==> src/rtl/scan_crypto_pkg.sv <==
// Shared types and defaults for the secure-scan crypto sequencer.
package scan_crypto_pkg;

    localparam int unsigned BLK_W_DEF = 128;
    localparam int unsigned TMO_W_DEF = 6;

    typedef enum logic [2:0] {
        ST_IDLE,
        ST_KEY_RST,
        ST_KEY_EXP,
        ST_READY,
        ST_SHIFT,
        ST_BLK_WAIT,
        ST_ERROR
    } state_t;

endpackage

==> src/rtl/scan_crypto_sequencer_wdog.sv <==
// Watchdog for the secure-scan sequencer; cleared whenever i_run is low.
module scan_crypto_wdog
    import scan_crypto_pkg::*;
#(
    parameter int unsigned TMO_W = TMO_W_DEF
) (
    input  logic i_clk,
    input  logic i_rst_n,
    input  logic i_run,
    output logic o_expire
);

    logic [TMO_W-1:0] r_cnt;

    always_ff @(posedge i_clk or negedge i_rst_n) begin
        if (!i_rst_n) begin
            r_cnt <= '0;
        end else if (!i_run) begin
            r_cnt <= '0;
        end else if (r_cnt != '1) begin
            r_cnt <= r_cnt + 1'b1;
        end
    end

    // Fires on the cycle the count steps to all-ones, so the owner leaves exactly 2**TMO_W-1 cycles after entry.
    assign o_expire = i_run && (r_cnt == {{(TMO_W-1){1'b1}}, 1'b0});

endmodule

==> src/rtl/scan_crypto_sequencer.sv <==
// Secure-scan crypto sequencer: key expansion handshake, block shift counting, error tracking.
// Define SCAN_CRYPTO_TIMEOUT_EN to add a watchdog on KEY_EXP and BLK_WAIT.
module scan_crypto_sequencer
    import scan_crypto_pkg::*;
#(
    parameter int unsigned BLK_W = BLK_W_DEF,
    parameter int unsigned TMO_W = TMO_W_DEF
) (
    input  logic                     tck,
    input  logic                     trst_n,
    input  logic                     sel,
    input  logic                     capture_en,
    input  logic                     shift_en,
    input  logic                     update_en,
    input  logic                     ka_done,
    input  logic                     blk_done,
    output logic                     ka_rst_n,
    output logic                     ka_start,
    output logic                     crypt_en,
    output logic                     blk_start,
    output logic [$clog2(BLK_W)-1:0] bit_cnt,
    output logic                     ready,
    output logic                     err
);

    localparam int unsigned        CNT_W    = $clog2(BLK_W);
    localparam logic [CNT_W-1:0]   LAST_BIT = CNT_W'(BLK_W - 1);

    state_t           r_state;
    logic [CNT_W-1:0] r_bit_cnt;
    logic             r_ka_rst_n;
    logic             r_ka_start;
    logic             r_crypt_en;
    logic             r_blk_start;
    logic             r_ready;
    logic             r_err;
    logic             w_wd_expire;

`ifdef SCAN_CRYPTO_TIMEOUT_EN
    logic w_wd_run;

    assign w_wd_run = (r_state == ST_KEY_EXP) || (r_state == ST_BLK_WAIT);

    scan_crypto_wdog #(
        .TMO_W (TMO_W)
    ) u_wdog (
        .i_clk    (tck),
        .i_rst_n  (trst_n),
        .i_run    (w_wd_run),
        .o_expire (w_wd_expire)
    );
`else
    // No watchdog: never expires (TMO_W is always at least 1).
    assign w_wd_expire = (TMO_W == 0);
`endif

    always_ff @(posedge tck or negedge trst_n) begin
        if (!trst_n) begin
            r_state     <= ST_IDLE;
            r_bit_cnt   <= '0;
            r_ka_rst_n  <= 1'b0;
            r_ka_start  <= 1'b0;
            r_crypt_en  <= 1'b0;
            r_blk_start <= 1'b0;
            r_ready     <= 1'b0;
            r_err       <= 1'b0;
        end else begin
            r_ka_start  <= 1'b0;
            r_blk_start <= 1'b0;
            r_ka_rst_n  <= 1'b1;
            if (!sel) begin
                r_state    <= ST_IDLE;
                r_bit_cnt  <= '0;
                r_ready    <= 1'b0;
                r_crypt_en <= 1'b0;
            end else begin
                case (r_state)
                    ST_IDLE: begin
                        r_state    <= ST_KEY_RST;
                        r_ka_rst_n <= 1'b0;
                        r_err      <= 1'b0;
                    end
                    ST_KEY_RST: begin
                        r_state    <= ST_KEY_EXP;
                        r_ka_start <= 1'b1;
                    end
                    ST_KEY_EXP: begin
                        if (ka_done) begin
                            r_state <= ST_READY;
                            r_ready <= 1'b1;
                        end else if (w_wd_expire) begin
                            r_state    <= ST_ERROR;
                            r_err      <= 1'b1;
                            r_crypt_en <= 1'b0;
                            r_ready    <= 1'b0;
                        end
                    end
                    // READY and SHIFT share the bit-counting path; the first shifted bit leaves READY.
                    ST_READY, ST_SHIFT: begin
                        if (shift_en) begin
                            r_crypt_en <= 1'b1;
                            if (r_bit_cnt == LAST_BIT) begin
                                r_bit_cnt   <= '0;
                                r_blk_start <= 1'b1;
                                r_state     <= ST_BLK_WAIT;
                            end else begin
                                r_bit_cnt <= r_bit_cnt + 1'b1;
                                r_state   <= ST_SHIFT;
                            end
                        end else if (r_state == ST_READY) begin
                            if (capture_en) begin
                                r_bit_cnt <= '0;
                            end
                        end else if (update_en) begin
                            if (r_bit_cnt != '0) begin
                                r_state    <= ST_ERROR;
                                r_err      <= 1'b1;
                                r_crypt_en <= 1'b0;
                                r_ready    <= 1'b0;
                            end else begin
                                r_state    <= ST_READY;
                                r_crypt_en <= 1'b0;
                            end
                        end
                    end
                    ST_BLK_WAIT: begin
                        if (blk_done) begin
                            r_state <= ST_SHIFT;
                            if (shift_en) begin
                                r_bit_cnt <= r_bit_cnt + 1'b1;
                            end
                        end else if (shift_en || w_wd_expire) begin
                            r_state    <= ST_ERROR;
                            r_err      <= 1'b1;
                            r_crypt_en <= 1'b0;
                            r_ready    <= 1'b0;
                        end
                    end
                    ST_ERROR: begin
                        r_crypt_en <= 1'b0;
                        r_ready    <= 1'b0;
                    end
                    default: begin
                        r_state <= ST_IDLE;
                    end
                endcase
            end
        end
    end

    assign ka_rst_n  = r_ka_rst_n;
    assign ka_start  = r_ka_start;
    assign crypt_en  = r_crypt_en;
    assign blk_start = r_blk_start;
    assign bit_cnt   = r_bit_cnt;
    assign ready     = r_ready;
    assign err       = r_err;

endmodule

==> config.mk <==
export PLATFORM = asap7
export DESIGN_NAME = scan_crypto_sequencer
export DESIGN_NICKNAME = d
export VERILOG_FILES = /design/src/rtl/scan_crypto_pkg.sv /design/src/rtl/scan_crypto_sequencer_wdog.sv /design/src/rtl/scan_crypto_sequencer.sv
export SDC_FILE = /design/constraint.sdc
export NUM_CORES = 1
export LEC_CHECK = 0
export ABC_AREA = 1
export BUFFER_PORTS_ARGS = -buffer_cell BUFx2_ASAP7_75t_R
export CAP_MARGIN = 40
export CORE_AREA = 1 1 8.3 11.4
export CORNER = WC
export CTS_CLUSTER_SIZE = 20
export DETAILED_ROUTE_END_ITERATION = 7
export DIE_AREA = 0 0 9.3 12.4
export HOLD_SLACK_MARGIN = 15.0
export SYNTH_ARGS = -nofsm -noshare
export SYNTH_HDL_FRONTEND = slang
export SYNTH_SLANG_ARGS = --single-unit
==> constraint.sdc <==
# times in ps, capacitances in fF
create_clock -name tck -period 630 [get_ports tck]
set_input_delay 31.5 -clock tck [delete_from_list [all_inputs] [get_ports tck]]
set_output_delay 31.5 -clock tck [all_outputs]
set_load 2 [all_outputs]
## Yosys cells after proc, flatten, opt, wreduce, memory -nomap -nowiden

Cells that the tools add are included.

- Register bits after elaboration: 16
- Output and inout bits: 13
- Word-level logic and storage cells: 95
- Bits of input ports: 8

- Multiplexer cells: 47
- $add $sub $neg: 1
- Reductions and logical operators: 9
- Eq/ne operators: 30

Operators with widths:

| operator | count |
|---|---|
| 2-to-1 mux 7 bit | 7 |
| 2-to-1 mux 1 bit | 27 |
| 2-to-1 mux 3 bit | 8 |
| != test 3 bit (second input constant) | 8 |
| != test 4 bit (second input constant) | 5 |
| case mux 3 bit (6 select lines) | 1 |
| AND reduction 8 bit | 2 |
| AND reduction 5 bit | 3 |
| != test 2 bit (second input constant) | 7 |
| case mux 7 bit (2 select lines) | 1 |
| == test 3 bit (second input constant) | 3 |
| adder 7 x 1 -> 7 bit (second input constant) | 1 |
| == test 7 bit (second input constant) | 1 |
| nonzero test 7 bit | 1 |
| == test 3 x 2 -> 1 bit (second input constant) | 2 |
| case mux 1 bit (3 select lines) | 2 |
| != test 5 x 1 -> 1 bit (second input constant) | 1 |
| != test 4 x 1 -> 1 bit (second input constant) | 1 |
| case mux 1 bit (4 select lines) | 1 |
| == test 3 x 1 -> 1 bit (second input constant) | 1 |
| zero test 3 bit | 1 |
| != test 3 x 1 -> 1 bit (second input constant) | 1 |
| nonzero test 3 bit | 1 |
| OR reduction 2 bit | 1 |

## Logic depth before layout (Yosys ltp)

Gate-level depths: netlist of run 1.

- Word-level depth: 7
- Gate-level depth with buffers: 11
- Depth with buffers taken out: 10

## Worst setup path after synthesis of run 1

Ideal clock, no wire load.

- Kind: flip-flop to flip-flop
- Start point: register r_state[0]
- End point: register r_bit_cnt[6] (netlist: bit_cnt[6])
- Buffers on the path: 0
- Data required time: 593.1 ps
- Data arrival time: 393.8 ps
- Library setup time: 36.9 ps
- Cell stages (with the launch flop): 9
- Clock period less this slack: 430.7 ps
- Setup slack: 199.3 ps
- Cell sequence: DFFASRHQNx1 > INVx1 > AND3x4 > NOR2x1 > NOR2x1 > INVx1 > AOI21x1 > NAND2x1 > NAND2x1

- Longest elaborated chain between the ends: 4
- Elaborated cells on any way between the ends: 12
- Those cells by class: 8 x eq/ne; 2 x mux; 2 x reduce/logical

RTL lines:

| element | line | text |
|---|---|---|
| from (decl) | scan_crypto_sequencer.sv:29 | `state_t r_state;` |
| from (signal assigned) | scan_crypto_sequencer.sv:59 | `r_state <= ST_IDLE;` |
| from (signal assigned) | scan_crypto_sequencer.sv:72 | `r_state <= ST_IDLE;` |
| from (signal assigned) | scan_crypto_sequencer.sv:79 | `r_state <= ST_KEY_RST;` |
| == test 3 x 2 -> 1 bit or == test 3 bit (tied branches) | scan_crypto_sequencer.sv:77, scan_crypto_sequencer.sv:110 |  |
| OR reduction 2 bit | scan_crypto_sequencer.sv:77 | `case (r_state)` |
| != test 4 bit (no source line), or another cell as far along | -- |  |
| AND reduction 5 bit (no source line) or 2-to-1 mux 7 bit (tied branches) | -- |  |
| to (signal assigned) | scan_crypto_sequencer.sv:107 | `r_bit_cnt <= r_bit_cnt + 1'b1;` |
| to (signal assigned) | scan_crypto_sequencer.sv:130 | `r_bit_cnt <= r_bit_cnt + 1'b1;` |
| to (decl) | scan_crypto_sequencer.sv:30 | `logic [CNT_W-1:0] r_bit_cnt;` |

Several ways; a longest one is shown, not always the timed one.
A chain may end at the register's enable or synchronous reset.

## Final worst setup path of run 1

- Start point: register r_state[1]
- End point: register r_bit_cnt[6] (netlist: bit_cnt[6])

The elaborated chain is that of the path after synthesis.

==> impl_metrics.ini, run 1 <==
[place]
port_buffers = 20
gp_congestion = 0.527
post-place-cells = 286
dp_hpwl_um = 333
placed_cell_area_um2 = 25.4

[route]
dr.pass1.iters = 2
drt-total-wl_um = 392
drt-initial-drc-count = 34
num_vias = 1436
avgRoutedWirePerCell_um = 1.33
route.antenna.remaining_nets = 0
drc = 0
avgViaCountPerCell = 4.88

[sta]
tns_ps = 0
rsz0062_at_grt = false
clock_skew_ps = 5.99
finalSetupViolCount = 0
tightest_slew_ps = 142
period_share = 0.780
slew_headroom = 0.557
period_minus_slack_ps = 491
finalMaxSlewViolations = 0
max_clock_freq_mhz = 2030
hold_viol = 0

[setup_path]
reg2regPathDepth = 8
rr_endpoint = bit_cnt[6]$_DFFE_PN0P_
worstSetupPathType = reg -> reg
worstPathArrival_ps = 530
cp.required_ps = 668
end_kind = flop
critical_path.startpoint_type = flop
r2r_slack_ps = 139
reg2reg_from = r_state[1]$_DFFE_PN0P_
cp_max_fo = 7

[yosys]
yosysSeqAreaShare = 0.279
async_flop_share = 1.00
ys_ff_latch = 16
synth_top_cell_area_share = 0.279
netlist_top_cells_area = DFFASRHQNx1 28%, NAND2x1 14%, NOR2x1 9.2%, OAI21x1 6.4%, NAND3x1 5.9%
synth_top_cell_by_area = DFFASRHQNx1
synth_cell_types = 28
synthFlopType = DFFASRHQNx1
syn_area_per_cell_um2 = 0.121
yosys_warnings = 1
syn-instance-count = 180
synth.cell_area_um2 = 21.8

[floorplanning]
die_h_um = 12.4
pin_count = 21
rows = 38
core_region_area_um2 = 74.2
die_w_um = 9.30
dieArea_um2 = 115
start_util = 0.293

[final_layout]
diodes = 0
drive_above_1_share = 0.257
fin_nets = 227
mostFrequentLayoutCell = NAND2x1
stdcell_count = 294
utilization = 0.352
multi_input_area_um2 = 13.4
syn2layout_area_growth_pct = 20.0
layout_common_cells = 36 x NAND2x1, 28 x INVx1, 27 x BUFx2
fill_cells = 394
fin_area_um2 = 26.1
regArea_um2 = 6.07

[run_status]
status = completed

[grt]
grt_first_pass_wirelength_um = 668
grt_pass1_vias = 1454
grt_max_degree = 17
grt_use_total = 0.0455
grt_overflow = 0

[job]
drv_cap = 0

[worst_hold_path]
whs_endpoint = crypt_en$_DFFE_PN0P_
hold-path-cell-count = 3
hp-start = shift_en
hp-class = in -> reg

[clock_network]
cts.sinks = 16
numCtsBuffers = 3
path_clk_slew_ps = 47
htree_levels = 1
cts.path.max_buffers = 2
clk_latency_ps = 66
postCtsResizedCells = 0
ctsHoldBuffers = 4
clockRootBuffer = BUFx2
cts_setup_buffers = 0
cts_tree = done

[power_and_ir_drop]
power.density_nw_per_um2 = 3860
p_leak_nw = 261
ir_worst_vdd_v = 0.000711
p_total_uw = 101
[sequential cells by signal (all words and copies together) (netlist names)]
signal,count
crypt_en,1
r_state,3
ready,1
bit_cnt,7
ka_rst_n,1
blk_start,1
ka_start,1
err,1
[kinds of logic (layout without fill, tap and decap cells)]
family,Yosys count,after routing,share of synthesized area
other cells,1,16,0.00201
flops,16,16,0.279
simple gates,90,90,0.421
buf+inv,39,62,0.104
xor+xnor,4,4,0.0295
compound gates,30,30,0.165
[final cells by class]
cell class / instances / share of cell area
timing repair buffer: 24 / 0.0670
tap: 76 / 0.0849
tie: 16 / 0.0268
multi-input combinational: 124 / 0.513
sequential: 16 / 0.232
inverter: 34 / 0.0609
clock buffer: 4 / 0.0151
[worst max-delay path, cell delays in order, from the launching register on]
cell and delay [ps]:
DFFASRHQNx1 151, NOR2x2 50, NAND2x2 39, NAND2x2 41
NAND2x2 35, NOR2x2 27, OAI21x1 65, NAND2x1 28
NAND2x1 24
[power by group]
part	switching [mW]	internal, mW
clock	0.00778	0.00799
sequential	0.00642	0.0238
combinational	0.0336	0.0209
[synth_stat cells, types with 2 or more instances]
master	number
AND2x2	7
AND3x1	5
AO21x1	4
AOI211x1	2
AOI21x1	9
BUFx3	3
DFFASRHQNx1	16
INVx1	28
INVx2	5
NAND2x1	36
NAND2x2	3
NAND3x1	8
NOR2x1	23
NOR2x2	2
OA21x2	2
OAI21x1	12
XOR2x2	4
[layer usage]
metal / vias up / track usage / routed length [um]
M1: 611 / - / -
M2: 766 / 0.0817 / 133
M3: 45 / 0.111 / 229
M4: 14 / 0.0141 / 20
M5: 0 / 0.0122 / 9
M6: 0 / 0 / 0
M7: - / 0 / 0
[through the flow]
stage / hold slack (ps) / setup slack [ps]
floorplan: 3.25 / 199
global placement: 55.4 / 148
detailed placement: 54.2 / 142
CTS: 21.4 / 137
global route: 22.1 / 119
finish: 20.3 / 139
[how the worst max path moves through the flow]
stage / from / to / slack (ps)
after floorplan: r_state[0]$_DFFE_PN0P_ / bit_cnt[6]$_DFFE_PN0P_ / 199
after global placement: r_state[1]$_DFFE_PN0P_ / bit_cnt[6]$_DFFE_PN0P_ / 148
after detailed placement: r_state[1]$_DFFE_PN0P_ / bit_cnt[1]$_DFFE_PN0P_ / 142
after CTS: r_state[1]$_DFFE_PN0P_ / bit_cnt[6]$_DFFE_PN0P_ / 137
after global routing: r_state[1]$_DFFE_PN0P_ / bit_cnt[6]$_DFFE_PN0P_ / 119
final: r_state[1]$_DFFE_PN0P_ / bit_cnt[6]$_DFFE_PN0P_ / 139
Note: power is estimated with default switching activity, not from simulation.
==> inputs of run 2 (changes only) <==
==> constraint.sdc (replaced) <==
# times in ps, capacitances in fF
create_clock -name tck -period 495 [get_ports tck]
set_input_delay 24.75 -clock tck [delete_from_list [all_inputs] [get_ports tck]]
set_output_delay 24.75 -clock tck [all_outputs]
set_load 2 [all_outputs]
==> run 2 against run 1 <==
Effect of this change:
- critical path depth increased by 2
- hold slack got worse by 5.1 ps
- core utilization increased by 0.79 points
- clock power increased by 27%
- sequential share of layout area decreased by 0.51 points
- register-to-register slack got worse by 120 ps
- routed wire length increased by 6.1%
- sequential power increased by 22%
- die area unchanged
- maximum frequency increased by 2.6%
- highest routed layer unchanged
==> impl_metrics.ini, run 2 (same netlist as run 1, synthesis figures left out) <==
[sta]
hold_viol = 0
clock_skew_ps = 5.10
tns_ps = 0
rsz0062_at_grt = false
max_clock_freq_mhz = 2090
period_minus_slack_ps = 479
tightest_slew_ps = 126
period_share = 0.967
finalSetupViolCount = 0
finalMaxSlewViolations = 0
slew_headroom = 0.607

[clock_network]
htree_levels = 1
clockRootBuffer = BUFx2
cts.sinks = 16
numCtsBuffers = 3
cts_tree = done
clk_latency_ps = 66
path_clk_slew_ps = 46
cts.path.max_buffers = 2

[setup_path]
cp_cell_sequence = INVx2, NOR2x1, NAND2x1, NOR2x1, INVx1, OAI21x1, INVx2, NAND2x1, OAI21x1, BUFx2
worstSetupPathType = reg -> reg
worstPathArrival_ps = 519
cp_max_fo = 5
slowest_stage = DFFASRHQNx1
critical_path.startpoint_type = flop
max_stage_delay_ps = 143
cp.required_ps = 535
end_kind = flop

[power_and_ir_drop]
p_leak_nw = 271
ir_worst_vdd_v = 0.000910
power.density_nw_per_um2 = 5020

[final_layout]
fill_cells = 401
multi_input_area_um2 = 13.4
syn2layout_area_growth_pct = 22.6
fin_nets = 234
mostFrequentLayoutCell = NAND2x1
regArea_um2 = 6.07
drive_above_1_share = 0.280
diodes = 0
layout_common_cells = 36 x NAND2x1, 33 x BUFx2, 28 x INVx1
utilization = 0.360
largest_reg_flops = 7

[floorplanning]
start_util = 0.293
die_w_um = 9.30
pin_count = 21
dieArea_um2 = 115
core_region_area_um2 = 74.2
rows = 38
die_h_um = 12.4

[route]
drc = 0
route.antenna.remaining_nets = 0
drt-initial-drc-count = 8
num_vias = 1475
drt-total-wl_um = 416
avgViaCountPerCell = 4.90
dr.pass1.iters = 2
avgRoutedWirePerCell_um = 1.38

[worst_hold_path]
hp-class = in -> reg

[place]
port_buffers = 20
dp_hpwl_um = 353
gp_congestion = 0.510

[job]
drv_cap = 0

[grt]
grt_max_degree = 17
grt_first_pass_wirelength_um = 676
grt_pass1_vias = 1466
grt_overflow = 0
grt_use_total = 0.0471

[run_status]
status = completed
## run 2: worst max-delay path: cells and delay by family, from the launching register on
| family | cells | cell delay [ps] |
|---|---|---|
| AOI/OAI and AO/OA | 2 | 50 |
| buffers and inverters | 4 | 123 |
| and+or+nand+nor | 4 | 135 |
| DFF | 1 | 143 |
## run 2: worst paths after layout
kind                                        start                      to  slack (ps)  depth (start not counted)
max                        r_state[1]$_DFFE_PN0P_  r_state[0]$_DFFE_PN0P_          16                         10
min                                      shift_en    crypt_en$_DFFE_PN0P_          15                          3
max reg2reg                r_state[1]$_DFFE_PN0P_  r_state[0]$_DFFE_PN0P_          16                         10
min reg2reg                       err$_DFFE_PN0P_         err$_DFFE_PN0P_          85                          1
max in group asynchronous                  trst_n      ka_rst_n$_DFF_PN0_         428                          4
min in group asynchronous                  trst_n    crypt_en$_DFFE_PN0P_          31                          4
## run 2: timing repair
item,in CTS,in global routing
endpoints found under the setup margin,0,3
resized for setup,0,0
hold endpoints to repair,18,0
hold buffers,5,0
setup buffers,0,2
## run 2: power by group
group,leakage [nW],total (mW),internal (mW),switching [mW]
sequential,31.7,0.0370,0.0303,0.00667
combinational,234,0.0768,0.0308,0.0457
clock,6.13,0.0201,0.0102,0.00992
total,271,0.134,0.0713,0.0623
## run 2: through the flow
stage | instances | area, um^2 | hold WS, ps | worst slack, ps | power, mW
final | 301 | 26.7 | 15.2 | 16.2 | 0.134
after global routing | 301 | 26.7 | 16.4 | 1.13 | 0.141
after CTS | 299 | 26.5 | 15.3 | 13.5 | 0.133
after detailed placement | 290 | 25.7 | 49.2 | 18.4 | 0.111
after global placement | 290 | 25.7 | 48.3 | 20.3 | 0.111
after floorplan | 195 | 22.4 | -3.50 | 64.3 | 0.101
## run 2: metal layers
layer / routed length, um / GRT usage
M5: 9 / 0.0125
M4: 22 / 0.0120
M2: 138 / 0.0858
M7: 0 / 0
M6: 0 / 0
M3: 244 / 0.115
## run 2: final cells by class
class | count | area share
clock buffers | 4 | 0.0147
inverters | 34 | 0.0595
multi-input cells | 124 | 0.502
flip-flops and latches | 16 | 0.227
well taps | 76 | 0.0830
tie cells | 16 | 0.0262
repair buffers | 31 | 0.0874
